File: config.mk
export PLATFORM = ihp-sg13g2
export DESIGN_NAME = serial_adder
export DESIGN_NICKNAME = d
export VERILOG_FILES = /design/src/rtl/serial_adder.sv
export SDC_FILE = /design/constraint.sdc
export NUM_CORES = 1
export LEC_CHECK = 0
export BUFFER_PORTS_ARGS = -buffer_cell sg13g2_buf_2
export CORE_MARGIN = 25
export CORE_UTILIZATION = 57
export CTS_BUF_LIST = sg13g2_buf_4
export DETAILED_ROUTE_END_ITERATION = 6
export MAX_ROUTING_LAYER = Metal4
export PLACE_DENSITY = 0.83
export SYNTH_ARGS = -nofsm -noshare
export SYNTH_HDL_FRONTEND = slang
export SYNTH_SLANG_ARGS = --single-unit
export TNS_END_PERCENT = 50
File: constraint.sdc
create_clock -name clk -period 1.38 [get_ports clk]
set_clock_uncertainty 0.05 [all_clocks]
set_input_delay 0.069 -clock clk [delete_from_list [all_inputs] [get_ports clk]]
set_output_delay 0.069 -clock clk [all_outputs]
set_load 0.1 [all_outputs]
File: src/rtl/serial_adder.sv
// ----------------------------------------------------------------------------
// serial_adder
//
// Bit-serial adder. On an accepted start the operands and carry-in are
// latched, then one bit per clock (LSB first) is pushed through a single
// fulladder cell. The carry is held in a flip-flop between bit steps.
// After WIDTH bit steps the WIDTH-bit sum and the carry-out are
// registered, and done pulses for one cycle.
//
// Ports:
//   clk    in   1      system clock, rising edge
//   reset  in   1      asynchronous active-high reset
//   start  in   1      begin an addition (accepted in IDLE or DONE)
//   a      in   WIDTH  operand A, sampled on the accepting edge
//   b      in   WIDTH  operand B, sampled on the accepting edge
//   cin    in   1      carry-in for bit 0, sampled on the accepting edge
//   busy   out  1      high while bits are being processed
//   done   out  1      one-cycle pulse when sum/cout are valid
//   sum    out  WIDTH  registered result (a + b + cin) mod 2^WIDTH
//   cout   out  1      registered carry-out of bit WIDTH-1
//
// Also contains the fulladder cell used by the sequencer.
// ----------------------------------------------------------------------------

// Single-bit full adder cell: sum = x ^ y ^ cin, cout = majority(x, y, cin).
module fulladder (
  input  logic x,
  input  logic y,
  input  logic cin,
  output logic sum,
  output logic cout
);
  assign sum  = x ^ y ^ cin;
  assign cout = (x & y) | (cin & (x ^ y));
endmodule

module serial_adder #(
  parameter int WIDTH = 8
) (
  input  logic             clk,
  input  logic             reset,
  input  logic             start,
  input  logic [WIDTH-1:0] a,
  input  logic [WIDTH-1:0] b,
  input  logic             cin,
  output logic             busy,
  output logic             done,
  output logic [WIDTH-1:0] sum,
  output logic             cout
);

  localparam int CW = $clog2(WIDTH);
  localparam logic [CW-1:0] LAST = CW'(WIDTH - 1);

  typedef enum logic [1:0] {
    IDLE  = 2'b00,
    SHIFT = 2'b01,
    DONE  = 2'b10
  } state_t;

  state_t           state_q;
  logic [WIDTH-1:0] a_sh_q;
  logic [WIDTH-1:0] b_sh_q;
  logic [WIDTH-1:0] s_sh_q;
  logic [WIDTH-1:0] s_sh_d;
  logic             carry_q;
  logic [CW-1:0]    count_q;
  logic [WIDTH-1:0] sum_q;
  logic             cout_q;
  logic             busy_q;
  logic             done_q;

  logic fa_sum;
  logic fa_cout;

  fulladder fa (
    .x    (a_sh_q[0]),
    .y    (b_sh_q[0]),
    .cin  (carry_q),
    .sum  (fa_sum),
    .cout (fa_cout)
  );

  // New sum bit enters at the MSB; after WIDTH steps bit 0 has reached the LSB.
  assign s_sh_d = {fa_sum, s_sh_q[WIDTH-1:1]};

  always_ff @(posedge clk or posedge reset) begin
    if (reset) begin
      state_q <= IDLE;
      a_sh_q  <= '0;
      b_sh_q  <= '0;
      s_sh_q  <= '0;
      carry_q <= 1'b0;
      count_q <= '0;
      sum_q   <= '0;
      cout_q  <= 1'b0;
      busy_q  <= 1'b0;
      done_q  <= 1'b0;
    end else begin
      case (state_q)
        IDLE: begin
          done_q <= 1'b0;
          if (start) begin
            a_sh_q  <= a;
            b_sh_q  <= b;
            carry_q <= cin;
            count_q <= '0;
            busy_q  <= 1'b1;
            state_q <= SHIFT;
          end else begin
            busy_q  <= 1'b0;
          end
        end

        // start is deliberately not looked at here.
        SHIFT: begin
          a_sh_q  <= a_sh_q >> 1;
          b_sh_q  <= b_sh_q >> 1;
          s_sh_q  <= s_sh_d;
          carry_q <= fa_cout;
          count_q <= count_q + 1'b1;
          if (count_q == LAST) begin
            sum_q   <= s_sh_d;
            cout_q  <= fa_cout;
            busy_q  <= 1'b0;
            done_q  <= 1'b1;
            state_q <= DONE;
          end
        end

        // Accepting start here gives back-to-back operation every WIDTH+1 cycles.
        DONE: begin
          done_q <= 1'b0;
          if (start) begin
            a_sh_q  <= a;
            b_sh_q  <= b;
            carry_q <= cin;
            count_q <= '0;
            busy_q  <= 1'b1;
            state_q <= SHIFT;
          end else begin
            busy_q  <= 1'b0;
            state_q <= IDLE;
          end
        end

        default: begin
          busy_q  <= 1'b0;
          done_q  <= 1'b0;
          state_q <= IDLE;
        end
      endcase
    end
  end

  assign busy = busy_q;
  assign done = done_q;
  assign sum  = sum_q;
  assign cout = cout_q;

endmodule

File: ihp-sg13g2_excerpts/config.mk
# Excerpt of ihp-sg13g2/config.mk
# The design's config.mk overrides what is set with ?=.
export DONT_USE_CELLS += \
sg13g2_lgcp_1 \
sg13g2_sighold \
sg13g2_slgcp_1 \
sg13g2_dfrbp_2
export MIN_ROUTING_LAYER    ?= Metal2
export MAX_ROUTING_LAYER    ?= Metal5
File: ihp-sg13g2_excerpts/tech.lef
# Excerpt of ihp-sg13g2/lef/sg13g2_tech.lef
LAYER Metal2
  TYPE ROUTING ;
  DIRECTION VERTICAL ;
  PITCH 0.48 ;
  WIDTH 0.20 ;
END Metal2
LAYER Metal3
  TYPE ROUTING ;
  DIRECTION HORIZONTAL ;
  PITCH 0.42 ;
  WIDTH 0.20 ;
END Metal3
LAYER Metal4
  TYPE ROUTING ;
  DIRECTION VERTICAL ;
  PITCH 0.48 ;
  WIDTH 0.20 ;
END Metal4
LAYER Metal5
  TYPE ROUTING ;
  DIRECTION HORIZONTAL ;
  PITCH 0.42 ;
  WIDTH 0.20 ;
END Metal5
# Excerpt of ihp-sg13g2/lef/sg13g2_stdcell.lef
SITE CoreSite
  CLASS CORE ;
  SIZE 0.48 BY 3.78 ;
END CoreSite
File: ihp-sg13g2_excerpts/setRC.tcl
# Excerpt of ihp-sg13g2/setRC.tcl
# Resistance in kohm and capacitance in pF, per um of wire. Final timing uses extracted values instead.
set_layer_rc -layer Metal2 -resistance 2.53519E-03 -capacitance 1.69121E-04
set_layer_rc -layer Metal3 -resistance 1.54329E-03 -capacitance 1.82832E-04
set_layer_rc -layer Metal4 -resistance 6.31424E-04 -capacitance 1.66454E-04
set_layer_rc -layer Metal5 -resistance 6.84051E-04 -capacitance 8.57431E-05
set_wire_rc -signal -resistance 2.07259E-03 -capacitance 1.73072E-04
set_wire_rc -clock -resistance 2.48603E-03 -capacitance 1.44812E-04
File: ihp-sg13g2_excerpts/cells.lib
/* An excerpt, not the whole library; the values are those that the flow read. Cells: for some kinds
   of gate, the type with the most instances after synthesis of the first run. It also covers part
   of the worst setup path after layout of the first run. Some of that path's arcs have their delay
   table, with only the index points near the path's slews and loads. Where several tables fit an
   arc's edges, the slowest sets its delay; tables that set no delay on this path are left out.
   Further tables are examples, with their first few index points only. Everything else is left out.
   */
/* ihp-sg13g2/lib/sg13g2_stdcell_typ_1p20V_25C.lib */
library (sg13g2_stdcell_typ_1p20V_25C) {
  delay_model : table_lookup;
  capacitive_load_unit (1,pf);
  leakage_power_unit : "1pW";
  time_unit : "1ns";
  voltage_unit : "1V";
  nom_temperature : 25;
  nom_voltage : 1.2;
  operating_conditions (sg13g2_stdcell_typ_1p20V_25C) {
    process : 1;
    temperature : 25;
    voltage : 1.2;
  }
  lu_table_template (TIMING_DELAY_7x7ds1) {
    variable_1 : input_net_transition;
    variable_2 : total_output_net_capacitance;
  }
  power_lut_template (passive_POWER_7x1ds1) {
    variable_1 : input_transition_time;
  }
  cell (sg13g2_buf_1) {
    area : 7.2576;
    pin (X) {
      direction : "output";
      function : "A";
      max_capacitance : 0.3;
      timing () {
        related_pin : "A";
        timing_sense : positive_unate;
        timing_type : combinational;
        cell_rise (TIMING_DELAY_7x7ds1) {
          index_1 ("0.0186, 0.0966, 0.174");
          index_2 ("0.0234, 0.039, 0.0648");
          values ( \
            "0.115315, 0.158891, 0.230819", \
            "0.149228, 0.192875, 0.26469", \
            "0.170779, 0.214343, 0.286279" \
          );
        }
      }
    }
    pin (A) {
      direction : "input";
      capacitance : 0.00226339;
      rise_capacitance : 0.00229273;
      fall_capacitance : 0.00223405;
    }
  }
  cell (sg13g2_dfrbpq_1) {
    area : 48.9888;
    cell_leakage_power : 510.516;
    pin (Q) {
      direction : "output";
      function : "IQ";
      max_capacitance : 0.3;
      timing () {
        related_pin : "CLK";
        timing_sense : non_unate;
        timing_type : rising_edge;
        cell_rise (TIMING_DELAY_7x7ds1) {
          index_1 ("0.0186, 0.0966, 0.174");
          index_2 ("0.0234, 0.039");
          values ( \
            "0.221556, 0.264872", \
            "0.259702, 0.303134", \
            "0.28525, 0.328671" \
          );
        }
      }
    }
    pin (CLK) {
      direction : "input";
      capacitance : 0.00276968;
      rise_capacitance : 0.00296935;
      fall_capacitance : 0.00253673;
      internal_power () {
        rise_power (passive_POWER_7x1ds1) {
          index_1 ("0.0186, 0.0966, 0.174");
          values ( \
            "0.0110468, 0.0106605, 0.0106869" \
          );
        }
      }
    }
    pin (D) {
      direction : "input";
      capacitance : 0.00141962;
      rise_capacitance : 0.00140953;
      fall_capacitance : 0.00142972;
    }
    pin (RESET_B) {
      direction : "input";
      capacitance : 0.00508666;
      rise_capacitance : 0.00509659;
      fall_capacitance : 0.00507838;
    }
    ff (IQ,IQN) {
      clear : "RESET_B'";
      clocked_on : "CLK";
      next_state : "D";
    }
  }
  cell (sg13g2_mux2_1) {
    area : 18.144;
    cell_leakage_power : 246.339;
    pin (X) {
      direction : "output";
      function : "(!S*A0)+(S*A1)";
      max_capacitance : 0.3;
      timing () {
        related_pin : "S";
        timing_sense : negative_unate;
        timing_type : combinational;
        when : "(A0 * !A1)";
        cell_fall (TIMING_DELAY_7x7ds1) {
          index_1 ("0.0186, 0.0966, 0.174");
          index_2 ("0.001, 0.0234");
          values ( \
            "0.138607, 0.204684", \
            "0.171992, 0.237997", \
            "0.193266, 0.259153" \
          );
        }
      }
    }
    pin (A0) {
      direction : "input";
      capacitance : 0.00278055;
      rise_capacitance : 0.00282301;
      fall_capacitance : 0.00273808;
    }
    pin (A1) {
      direction : "input";
      capacitance : 0.00288461;
      rise_capacitance : 0.0029269;
      fall_capacitance : 0.00284232;
    }
    pin (S) {
      direction : "input";
      capacitance : 0.00505031;
      rise_capacitance : 0.00509659;
      fall_capacitance : 0.00500403;
    }
  }
  cell (sg13g2_nand3_1) {
    area : 9.072;
    cell_leakage_power : 87.1848;
    pin (Y) {
      direction : "output";
      function : "!(A*B*C)";
      max_capacitance : 0.3;
      timing () {
        related_pin : "A";
        timing_sense : negative_unate;
        timing_type : combinational;
        cell_fall (TIMING_DELAY_7x7ds1) {
          index_1 ("0.0966, 0.174");
          index_2 ("0.001, 0.0234");
          values ( \
            "0.0694206, 0.217081", \
            "0.0856332, 0.252329" \
          );
        }
      }
    }
    pin (A) {
      direction : "input";
      capacitance : 0.00287977;
      rise_capacitance : 0.00291574;
      fall_capacitance : 0.0028438;
    }
    pin (B) {
      direction : "input";
      capacitance : 0.00300949;
      rise_capacitance : 0.00311491;
      fall_capacitance : 0.00290407;
    }
    pin (C) {
      direction : "input";
      capacitance : 0.00297917;
      rise_capacitance : 0.00310025;
      fall_capacitance : 0.00285809;
    }
  }
  cell (sg13g2_nor2_2) {
    area : 10.8864;
    pin (Y) {
      direction : "output";
      function : "!(A+B)";
      max_capacitance : 0.3;
      timing () {
        related_pin : "B";
        timing_sense : negative_unate;
        timing_type : combinational;
        cell_rise (TIMING_DELAY_7x7ds1) {
          index_1 ("0.174, 0.3294");
          index_2 ("0.001, 0.0234");
          values ( \
            "0.062146, 0.161613", \
            "0.0767924, 0.204997" \
          );
        }
      }
    }
    pin (A) {
      direction : "input";
      capacitance : 0.00580332;
      rise_capacitance : 0.0057576;
      fall_capacitance : 0.00584904;
    }
    pin (B) {
      direction : "input";
      capacitance : 0.00560432;
      rise_capacitance : 0.00575112;
      fall_capacitance : 0.00545751;
    }
  }
}
Word level (Yosys, flattened, before mapping)
Index checks and enable logic that the tools add are counted.
{ "word_totals": {"word_cells": 45, "ff_bits": 41} }
{ "op_classes": {"n_eq_ne": 6, "bitwise_logic": 5, "n_mux": 17, "reduce_logical": 6, "add_sub_neg": 1} }
{ "op_table": {"columns": ["op", "count"], "rows": [
  ["$pmux 8 s2", 2],
  ["$mux 8", 2],
  ["$mux 1", 6],
  ["$pmux 2 s3", 1],
  ["$pmux 3 s2", 1],
  ["$reduce_and 2->1", 3],
  ["$mux 2", 2],
  ["$ne 2x2->1 const B", 2],
  ["$pmux 1 s2", 2],
  ["$add 3x1->3 const B", 1],
  ["$eq 3x3->1 const B", 1],
  ["$mux 3", 1],
  ["$and 1x1->1", 2],
  ["$eq 2x1->1 const B", 1],
  ["$eq 2x2->1 const B", 1],
  ["$logic_not 2->1", 1],
  ["$ne 2x1->1 const B", 1],
  ["$reduce_bool 2->1", 1],
  ["$reduce_or 2->1", 1],
  ["$xor 1x1->1", 2],
  ["$or 1x1->1", 1]
]} }

Logic depth before layout (Yosys ltp)
Gate-level depths: netlist of the first run.
{ "logic_depth": {"word_depth": 4, "ltp_mapped": 5, "depth_no_buf": 3} }

Hierarchy
A second synthesis of the first run with hierarchy kept.
{ "hier_totals": {"hier_cells": 127, "area_unflattened_um2": 3271.4} }
{ "by_module_without_submodules": {"columns": ["module", "area_each_um2", "cells_each", "seq_area_each_um2", "n_inst"], "rows": [
  ["serial_adder", 3218.7, 122, 1959.6, 1],
  ["fulladder", 52.6, 5, 0.0, 1]
]} }

Worst setup path after synthesis of the first run
OpenSTA, ideal clock, no wires.
{ "synth_path": {"path_type": "reg2reg", "start": "register count_q[0]", "end": "register cout_q (netlist: cout)", "arrival_time_ns": 0.686, "slack_ns": 0.518, "required_time_ns": 1.204, "setup_time_ns": 0.126, "path_stages_with_launch": 5, "period_less_slack_ns": 0.862, "cell_sequence": "dfrbpq_1 > nand3_1 > nor2_2 > buf_8 > mux2_1"} }
{ "synth_via": {"elab_chain_len": 2} }
{ "synth_lines": {"columns": ["item", "line", "source"], "rows": [
  ["start: declaration", "67", "logic [CW-1:0] count_q;"],
  ["start signal: assignment", "121", "count_q <= count_q + 1'b1;"],
  ["$eq 3x3->1", "122", "if (count_q == LAST) begin"],
  ["$reduce_and 2->1 (no source line)", null, null],
  ["end signal: assignment", "124", "cout_q <= fa_cout;"],
  ["end: declaration", "69", "logic cout_q;"]
]} }
Every way passes these cells.
A chain may end at the register's enable or synchronous reset.

Worst setup path in the final report of the first run
{ "layout_path": {"start": "register count_q[0]", "end": "register sum_q[2] (netlist: sum[2])"} }
{ "layout_via": {"elab_chain_len": 2} }
{ "layout_lines": {"columns": ["item", "line", "source"], "rows": [
  ["$eq 3x3->1", "122", null],
  ["$reduce_and 2->1 (no source line)", null, null],
  ["end signal: assignment", "123", "sum_q <= s_sh_d;"],
  ["end: declaration", "68", "logic [WIDTH-1:0] sum_q;"]
]} }
Every way passes these cells.

Cells and area after synthesis of the first run, for the excerpt's cell types
{ "synth_cell_usage": {"columns": ["cell", "count", "area_um2"], "rows": [
  ["dfrbpq_1", 40, 1959.6],
  ["mux2_1", 37, 671.3],
  ["nand3_1", 8, 72.6],
  ["nor2_2", 1, 10.9],
  ["types not in the excerpt (17)", 42, 553.4],
  ["all cells", 128, 3267.7]
]} }

Slew, load and delay along the final worst setup path of the first run
With extracted wires. A load is pins plus wire; the timer also models wire resistance, so a delay can differ from the table's value at that load.
{ "layout_launch": {"path_type": "reg2reg", "launch_clk_at_ns": 0.2208} }
{ "layout_path_arcs": {"columns": ["cell", "arc", "edges", "wire_delay_in_ns", "input_slew_ns", "output_load_pF", "arc_delay_ns"], "rows": [
  ["dfrbpq_1", "CLK -> Q", "rise -> rise", 0.0000, 0.0444, 0.0264, 0.2422],
  ["nand3_1", "A -> Y", "rise -> fall", 0.0004, 0.1129, 0.0194, 0.1976],
  ["nor2_2", "B -> Y", "fall -> rise", 0.0002, 0.1867, 0.0070, 0.0908],
  ["buf_1", "A -> X", "rise -> rise", 0.0001, 0.0727, 0.0363, 0.1745],
  ["mux2_1", "S -> X", "rise -> fall", 0.0006, 0.1533, 0.0051, 0.1997]
]} }
{ "layout_capture": {"arrival_time_ns": 1.1269, "required_time_ns": 1.4296, "slack_ns": 0.3027} }

==> results of run 1 <==
## power by group
part           internal [mW]  switching [mW]  total (mW)
Clock                  0.239           0.241       0.480
Sequential              2.22           0.182        2.40
Combinational          0.662           0.860        1.52
Total                   3.12            1.28        4.41
## routing by layer
layer,wire [um],part of all wire (%),GRT usage [%]
Metal3,2280,47,7.55
Metal2,2570,53,10.8
Metal5,0,0,-
Metal4,12,0.25,0
## cells in the mapped netlist (all sizes together)
library cell / instances / area share, %
dfrbpq: 40 / 60
nand3: 8 / 2.2
buf: 7 / 4.4
inv: 5 / 0.83
or3: 2 / 0.78
nand2b: 2 / 0.72
nor2b: 2 / 0.67
a21oi: 3 / 0.83
xnor2: 2 / 0.89
mux2: 45 / 25
nor2: 3 / 0.78
a21o: 1 / 0.39
nand2: 3 / 0.67
o21ai: 5 / 1.4
## final cells by class
class                           instances  share of cell area, %
Timing Repair Buffer                   49                   12.3
Sequential cell                        40                   52.8
Inverter                                5                  0.733
Clock buffer                            9                   3.52
Multi-Input combinational cell         76                   30.6
## registers in the layout, summed over array words and instances (netlist names)
| register | flops |
|---|---|
| a_sh_q | 8 |
| b_sh_q | 8 |
| sum | 8 |
| s_sh_q | 7 |
| count_q | 3 |
| state_q | 2 |
| busy | 1 |
| carry_q | 1 |
| cout | 1 |
| done | 1 |
## per-stage QoR
| step | setup slack [ns] | std cells | util, % |
|---|---|---|---|
| finish | 0.303 | 179 | 69.0 |
| CTS | 0.295 | 179 | 69.0 |
| global route | 0.196 | 179 | 69.0 |
| floorplan | 0.357 | 128 | - |
| global placement | 0.368 | 167 | 65.7 |
| detailed placement | 0.309 | 167 | 65.7 |
## cell families after synthesis
logic type                synth area share, %
xor gates and xnor gates                0.888
buffers and inverters                    5.27
AOI/OAI and AO/OA                        2.61
DFF                                      60.0
and+or+nand+nor                          5.83
muxes                                    25.4
## what timing repair did
item	4_1_cts	5_1_grt
hold buffers	3	0
setup endpoints to repair	0	0
hold endpoints to repair	3	0
resized for setup	0	0
## worst min-delay path: stages
cell and delay, ns:
buf_2 0.06, nand2b_2 0.08, nand2_1 0.06
## worst paths after layout
check                      depth (start not counted)   endpoint  slack (ns)
setup reg to reg                                   4     sum[2]        0.30
hold reg to reg                                    2  a_sh_q[7]        0.25
min in group asynchronous                          2       cout        0.15
hold / removal                                     3       busy        0.05
max in group asynchronous                          4  s_sh_q[6]        0.77
setup / recovery                                   4     sum[2]        0.30
==> impl_results.md, run 1 <==
- Fin area: 3710 um2
- Tcrit/Tclk final: 78.1%
- Max capacitance violation total: 0
- Antenna cells: 0
- Pin count of the biggest net entering global routing: 9
- Vias in the first global route: 1,227
- I/O pins: 31
- Worst-case headroom to the max-slew limit: 85.1%
- Placed cell area: 3530 um2
- Cts bufs inserted: 9
- Post-Syn Instances: 128
- Worst hold-check path type: input pin to flip-flop
- Initial antenna violation count: 0
- Endpoints failing setup: 0
- CP bufs+invs: 1
- FF/Latch Area: 1960 um2
- Crit-path max FO: 6
- Overflow after GRT: 0
- Critical-path top delay cell: dfrbpq_1
- PD cells: 1190 nW/um2
- Horiz. Die Dim: 126 um
- Fin. max-slew vios: 0
- CTS tree: built
- Die Y: 126 um
- Sequential cell area fraction in the yosys report: 60.0%
- Clk sinks: 40
- Rows: 19
- All-layer global routing usage: 6.25%
- Layout cell share with drive strength beyond 1: 29.6%
- Post-Synthesis Cell Area: 3270 um2
- Vias post-DR: 1,084
- H-tree depth: 3
- Pins over their fanout limit: 0
- Die area: 15,800 um2
- Initial Util: 60.8%
- Post-route ant nets: 0
- WS Path Type: flip-flop to flip-flop
- DR DRC count: 0
- Worst vdd ir: 6.79 mV
- Flop and latch count out of synthesis: 40
- Well tap count: 0
- Clock Tree Root: buf_4
- Fin nets: 201
- Average wire per standard cell: 27.2 um
- Hold path start: start
- Most common cell after layout, fill and taps aside: dfrbpq_1
- Bufs on Longest Clock Path: 2
- Setup Fix Bufs, Post-CTS: 0
- Worst stage delay on the critical path: 0.24 ns
- Mapped Nets: 148
- Worst R2R Start: count_q[0]
- Buffers on Ports: 30
- Yosys cell types: 21
- Syn avg cell area: 25.5 um2
- Critical path capture point type: flip-flop
- Ys Warns: 1
- Post-DP HPWL: 3.87 mm
- CP Data Required Time: 1.43 ns
- DRT Wirelength: 4.87 mm
- Fin Hold WS: 0.0463 ns
- DRT iter0 DRCs: 60
- Area occupied by multi-input gates: 1140 um2
- Reg clk slew, reported paths: 0.04 ns
- Hold Fails Final Rpt: 0
- Fillcell total: 231
- Skew-Pair Late Insertion Delay: 0.22 ns
- First-pass DRT Iterations: 4
- Synth-to-layout area growth: 13.5%
- Total core area: 5380 um2
- Vias per cell: 6.06
- P_leak: 131 nW
- CP top delay family: simple AND/OR/NAND/NOR gates
- Most frequent cells in the layout: dfrbpq_1, mux2_1, buf_2
- Slew @ Worst Pin: 0.372 ns
- Status: finished clean
- Crit path arrival time: 1.13 ns
- Max frequency: 928 MHz
- Worst-path cell chain: nand3_1, nor2_2, buf_1, mux2_1
- Setup TNS: 0 ns
- RSZ-0062 raised after global routing: no
- Setup crit start kind: flip-flop
- Pwr Total: 4.41 mW
- Crit path from: count_q[0]
- GPL Wtd Cong: 0.609
- Fin crit period: 1.08 ns
- First-pass GRT wire length: 7.75 mm
Note: power is estimated with default switching activity, not from simulation.
==> run 2: changes to the inputs <==
--- a/config.mk
+++ b/config.mk
@@ -7,11 +7,11 @@
 export LEC_CHECK = 0
 export BUFFER_PORTS_ARGS = -buffer_cell sg13g2_buf_2
 export CORE_MARGIN = 25
-export CORE_UTILIZATION = 57
+export CORE_UTILIZATION = 51
 export CTS_BUF_LIST = sg13g2_buf_4
 export DETAILED_ROUTE_END_ITERATION = 6
 export MAX_ROUTING_LAYER = Metal4
-export PLACE_DENSITY = 0.83
+export PLACE_DENSITY = 0.78
 export SYNTH_ARGS = -nofsm -noshare
 export SYNTH_HDL_FRONTEND = slang
 export SYNTH_SLANG_ARGS = --single-unit
==> constraint.sdc (replaced) <==
create_clock -name clk -period 0.9 [get_ports clk]
set_clock_uncertainty 0.05 [all_clocks]
set_input_delay 0.045 -clock clk [delete_from_list [all_inputs] [get_ports clk]]
set_output_delay 0.045 -clock clk [all_outputs]
set_load 0.1 [all_outputs]
==> run 2 against run 1 <==
Sequential share of layout area shrank 2.4 points; maximum frequency rose by 20%; highest routed layer unchanged; power up 59%; register-to-register slack worse by 0.30 ns; critical path depth did not move; core utilization down 3.9 points; largest cell class unchanged.
==> impl_results.md, run 2 (synthesized netlist as in run 1, its figures left out) <==
- Post-route ant nets: 0 (unchanged)
- H-tree depth: 3 (unchanged)
- Total core area: 5990 um2 (was 5380 um2)
- GPL Wtd Cong: 0.587 (was 0.609)
- Clk sinks: 40 (unchanged)
- Worst-path cell chain: nor2b_2, buf_8, mux2_2, mux2_1 (was nand3_1, nor2_2, buf_1, mux2_1)
- R2R depth: 4 (unchanged)
- P_leak: 157 nW (was 131 nW)
- Die Y: 130 um (was 126 um)
- Buffers on Ports: 30 (unchanged)
- Reg clk slew, reported paths: 0.04 ns (about the same)
- WS Path Type: flip-flop to flip-flop (unchanged)
- Rows: 20 (was 19)
- Worst hold-check path type: input pin to asynchronous set/reset pin (was input pin to flip-flop)
- Reg2Reg Capture Point: b_sh_q[6] (was sum[2])
- Critical-path top delay cell: dfrbpq_2 (was dfrbpq_1)
- Layout cell share with drive strength beyond 1: 34.2% (was 29.6%)
- All-layer global routing usage: 6.08% (was 6.25%)
- Tcrit/Tclk final: 99.7% (was 78.1%)
- Overflow after GRT: 0 (unchanged)
- Bufs on Longest Clock Path: 2 (unchanged)
- Placed cell area: 3630 um2 (was 3530 um2)
- Die area: 16,900 um2 (was 15,800 um2)
- PD cells: 1800 nW/um2 (was 1190 nW/um2)
- Fin. max-slew vios: 0 (unchanged)
- Fin nets: 209 (was 201)
- I/O pins: 31 (unchanged)
- Vias per cell: 6.07 (was 6.06)
- Vias in the first global route: 1,295 (was 1,227)
- CTS tree: built (unchanged)
- Crit path arrival time: 0.95 ns (was 1.13 ns)
- Clock Tree Root: buf_4 (unchanged)
- Final core utilization: 65.1% (was 69.0%)
- GR Util Metal4: 0% (unchanged)
- Slew @ Worst Pin: 0.220 ns (was 0.372 ns)
- First-pass DRT Iterations: 4 (unchanged)
- Pins over their fanout limit: 0 (unchanged)
- Metal3 usage: 7.31% (was 7.55%)
- Most frequent cells in the layout: mux2_1, dfrbpq_1, buf_2 (was dfrbpq_1, mux2_1, buf_2)
- Crit-path max FO: 8 (was 6)
- Vias post-DR: 1,136 (was 1,084)
- Worst reg-to-reg setup slack: 0.003 ns (was 0.30 ns)
- Critical path capture point type: flip-flop (unchanged)
- Pin count of the biggest net entering global routing: 9 (unchanged)
- Initial antenna violation count: 0 (unchanged)
- DRT iter0 DRCs: 30 (was 60)
- Grt peak-use layer: Metal2 (unchanged)
- Fin area: 3900 um2 (was 3710 um2)
- Synth-to-layout area growth: 19.3% (was 13.5%)
- Grt Metal2 use: 10.6% (was 10.8%)
- Worst R2R Start: state_q[0] (was count_q[0])
- Status: finished clean (unchanged)
- Pwr Total: 7.02 mW (was 4.41 mW)
- Hold Fails Final Rpt: 0 (unchanged)
- Worst stage delay on the critical path: 0.20 ns (was 0.24 ns)
- Fin crit period: 0.897 ns (was 1.08 ns)
- Setup crit start kind: flip-flop (unchanged)
- Worst-case headroom to the max-slew limit: 91.2% (was 85.1%)
- Fin Hold WS: 0.0166 ns (was 0.0463 ns)
- Post-DP HPWL: 3.96 mm (was 3.87 mm)
- CP Data Required Time: 0.96 ns (was 1.43 ns)
- First-pass GRT wire length: 8.26 mm (was 7.75 mm)
- Worst vdd ir: 10.3 mV (was 6.79 mV)
- Endpoints failing setup: 0 (unchanged)
- DRT Wirelength: 5.22 mm (was 4.87 mm)
- RSZ-0062 raised after global routing: yes (was no)
- Skew-Pair Late Insertion Delay: 0.22 ns (about the same)
- Max capacitance violation total: 0 (unchanged)
- Cts bufs inserted: 9 (unchanged)
- DR DRC count: 0 (unchanged)
- Initial Util: 54.6% (was 60.8%)
- Max frequency: 1110 MHz (was 928 MHz)
- Antenna cells: 0 (unchanged)
- Average wire per standard cell: 27.9 um (was 27.2 um)
- Horiz. Die Dim: 130 um (was 126 um)
- Well tap count: 0 (unchanged)
## run 2: area by class of cell
| class | count | area, um2 |
|---|---|---|
| Inverter | 5 | 29.0 |
| Timing Repair Buffer | 57 | 633 |
| Sequential cell | 40 | 1970 |
| Fill cell | 289 | 2090 |
| Multi-Input combinational cell | 76 | 1140 |
| Clock buffer | 9 | 131 |
## run 2: per-layer routing
metal / vias up / wire length, um
Metal5: - / 0
Metal3: 6 / 2390
Metal2: 530 / 2780
Metal4: 0 / 44
Metal1: 600 / -
## run 2: repair_timing
| item | CTS | global route |
|---|---|---|
| setup buffers | 1 | 0 |
| gates resized for setup | 1 | 11 |
| hold endpoints to repair | 4 | 0 |
| setup endpoints to repair | 3 | 20 |
| hold buffers | 4 | 0 |
| pin swaps | 0 | 2 |
## run 2: stage by stage
step	setup TNS, ns	instances	setup slack [ns]
finish	0	187	0.00295
global route	-0.0639	187	-0.0263
CTS	0	187	0.00354
detailed placement	-0.0000279	173	-0.0000279
global placement	0	173	0.0264
floorplan	0	128	0.0380
## run 2: critical path, delay by kind of cell (launching register included)
kind                   cells  cell delay [ns]
multiplexers               2             0.31
flip-flops                 1             0.20
buffers and inverters      1             0.12
AND/OR/NAND/NOR            1             0.10
## run 2: worst max-delay path by stage
stage                end  depth (start not counted)  startpoint
2_1_floorplan       cout                          4  count_q[0]
3_3_place_gp   a_sh_q[0]                          4  state_q[1]
3_5_place_dp   b_sh_q[6]                          4  state_q[0]
4_1_cts           sum[4]                          4  count_q[2]
5_1_grt        b_sh_q[6]                          4  state_q[0]
6_report       b_sh_q[6]                          4  state_q[0]
## run 2: report_power, final
| group | internal [mW] | switching, mW | total, mW |
|---|---|---|---|
| clock | 0.366 | 0.376 | 0.742 |
| sequential | 3.42 | 0.265 | 3.68 |
| combinational | 1.21 | 1.38 | 2.60 |
| total | 5.00 | 2.02 | 7.02 |
==> run 3: changes to the inputs <==
==> constraint.sdc (replaced) <==
create_clock -name clk -period 0.9 [get_ports clk]
set_clock_uncertainty 0.05 [all_clocks]
set_input_delay 0.27 -clock clk [delete_from_list [all_inputs] [get_ports clk]]
set_output_delay 0.27 -clock clk [all_outputs]
set_load 0.005 [all_outputs]
==> run 3 against run 2 <==
The flow now finishes with violations (setup timing); power is 11% lower; core utilization is 0.88 points lower; cell area down 1.3%; sequential power about the same; sequential share of layout area grew 0.69 points; clock-buffer cell count unchanged.
==> impl_results.md, run 3 (synthesized netlist as in run 1, its figures left out) <==
- Status: finished, violations left (was finished clean)
- Failing checks: setup timing
- I/O pins: 31 (unchanged)
- Tcrit/Tclk final: 102% (was 99.7%)
- Register share of total power: 58.9% (was 52.4%)
- Initial Util: 54.6% (unchanged)
- Pins over their fanout limit: 0 (unchanged)
- Die Y: 130 um (unchanged)
- Skew-Pair Late Insertion Delay: 0.22 ns (about the same)
- Fin nets: 205 (was 209)
- Clk sinks: 40 (unchanged)
- GPL Wtd Cong: 0.590 (was 0.587)
- Layout cell share with drive strength beyond 1: 36.1% (was 34.2%)
- Post-route ant nets: 0 (unchanged)
- Worst vdd ir: 8.31 mV (was 10.3 mV)
- Non-Filler Instances: 183 (was 187)
- Setup TNS: -0.135 ns (was 0 ns)
- Synth-to-layout area growth: 17.7% (was 19.3%)
- H-tree depth: 3 (unchanged)
- Switching part of the total: 20.3% (was 28.8%)
- Average wire per standard cell: 27.9 um (about the same)
- Max capacitance violation total: 0 (unchanged)
- Internal Power: 4.99 mW (was 5.00 mW)
- Rows: 20 (unchanged)
- RSZ-0062 raised after global routing: yes (unchanged)
- Psw: 1.27 mW (was 2.02 mW)
- P_leak: 165 nW (was 157 nW)
- Slew @ Worst Pin: 0.171 ns (was 0.220 ns)
- Clk network pwr share: 11.8% (was 10.6%)
- Clock Tree Root: buf_4 (unchanged)
- Dpl cells: 174 (was 173)
- CP bufs+invs: 1 (unchanged)
- Vias post-DR: 1,090 (was 1,136)
- Fin crit period: 0.922 ns (was 0.897 ns)
- DRT Wirelength: 5.11 mm (was 5.22 mm)
- WS Path Type: flip-flop to flip-flop (unchanged)
- Fin. max-slew vios: 0 (unchanged)
- First-pass GRT wire length: 8.16 mm (was 8.26 mm)
- Endpoints failing setup: 9 (was 0)
- Horiz. Die Dim: 130 um (unchanged)
- Initial antenna violation count: 0 (unchanged)
- PD cells: 1630 nW/um2 (was 1800 nW/um2)
- All-layer global routing usage: 6.06% (was 6.08%)
- Critical path capture point type: flip-flop (unchanged)
- Crit path arrival time: 0.98 ns (was 0.95 ns)
- Worst-case headroom to the max-slew limit: 93.2% (was 91.2%)
- Vias per cell: 5.96 (was 6.07)
- Crit-path max FO: 5 (was 8)
- Worst stage delay on the critical path: 0.20 ns (about the same)
- CP Data Required Time: 0.95 ns (was 0.96 ns)
- DRT iter0 DRCs: 31 (was 30)
- Hold Fails Final Rpt: 0 (unchanged)
- CTS tree: built (unchanged)
- First-pass DRT Iterations: 4 (unchanged)
- Die area: 16,900 um2 (unchanged)
- Reg clk slew, reported paths: 0.04 ns (about the same)
- Overflow after GRT: 0 (unchanged)
- Pin count of the biggest net entering global routing: 9 (unchanged)
- Comb pwr share: 29.3% (was 37.0%)
- Setup slack after layout: -0.0218 ns (was 0.00295 ns)
- Critical-path top delay cell: dfrbpq_2 (unchanged)
- CP top delay family: simple AND/OR/NAND/NOR gates (was multiplexers)
- Well tap count: 0 (unchanged)
- Bufs on Longest Clock Path: 2 (unchanged)
- Vias in the first global route: 1,227 (was 1,295)
- Max frequency: 1080 MHz (was 1110 MHz)
- Worst-path cell chain: nand3_1, nor2_2, buf_8, mux2_1 (was nor2b_2, buf_8, mux2_2, mux2_1)
- Cts bufs inserted: 9 (unchanged)
- Buffers on Ports: 30 (unchanged)
- Worst hold-check path type: input pin to flip-flop (was input pin to asynchronous set/reset pin)
- Most frequent cells in the layout: mux2_1, dfrbpq_1, buf_2 (unchanged)
- Final core utilization: 64.2% (was 65.1%)
- Fillcell total: 273 (was 289)
- Total core area: 5990 um2 (unchanged)
- Post-DP HPWL: 4.03 mm (was 3.96 mm)
- DR DRC count: 0 (unchanged)
- Antenna cells: 0 (unchanged)
- Setup crit start kind: flip-flop (unchanged)
## run 3: changes by cell type in the layout (fill, tap and decap cells not counted), sizes merged
| cell | delta |
|---|---|
| dlygate4sd3 | -4 |
## run 3: path summary, 6_finish.rpt
path / from / to / slack, ns / depth (start not counted)
max: count_q[2] / sum[5] / -0.02 / 4
min: b[7] / b_sh_q[7] / 0.17 / 3
max reg2reg: count_q[2] / sum[5] / -0.02 / 4
min reg2reg: done / done / 0.25 / 2
max in group asynchronous: reset / b_sh_q[0] / 0.31 / 3
min in group asynchronous: reset / s_sh_q[1] / 0.25 / 2
## run 3: per-layer routing
metal / up-vias / track usage (%) / wire length (um)
Metal5: - / - / 0
Metal4: 0 / 0 / 20
Metal3: 10 / 7.41 / 2330
Metal2: 487 / 10.4 / 2760
Metal1: 593 / - / -
## run 3: layout make-up
cell class | instances | area (um2) | area share (%)
inverters | 5 | 29.0 | 0.755
clock buffers | 9 | 131 | 3.40
flip-flops and latches | 40 | 1970 | 51.1
multi-input cells | 76 | 1140 | 29.7
repair buffers | 53 | 581 | 15.1
## run 3: stage by stage
step / total power [mW] / worst slack [ns] / cell area, um2 / hold slack, ns
floorplan: 4.92 / -0.0570 / 3270 / 0.216
global placement: 5.37 / -0.138 / 3650 / 0.227
detailed placement: 5.46 / -0.163 / 3650 / 0.232
CTS: 6.24 / -0.0287 / 3790 / 0.160
global route: 6.58 / -0.0864 / 3850 / 0.147
finish: 6.26 / -0.0218 / 3850 / 0.169
## run 3: worst register-to-register path: cells and delay by family, from the launching register on
kind / cells / stage delay, ns
buffers and inverters: 1 / 0.11
flip-flops: 1 / 0.20
multiplexers: 1 / 0.16
AND/OR/NAND/NOR: 2 / 0.29
## run 3: timing repair
action,in CTS,in global routing
endpoints found under the hold margin,0,0
pin swaps,1,2
gates resized for setup,4,9
hold buffers,0,0
setup buffers,0,0
endpoints found under the setup margin,23,26
## run 3: power by group through the flow
stage	Combinational [mW]	Clock (mW)	Sequential [mW]
3_5_place_dp	1.76	0	3.71
4_1_cts	1.80	0.761	3.68
6_report	1.84	0.739	3.68
2_1_floorplan	1.29	0	3.64
3_3_place_gp	1.70	0	3.67
5_1_grt	1.99	0.839	3.75
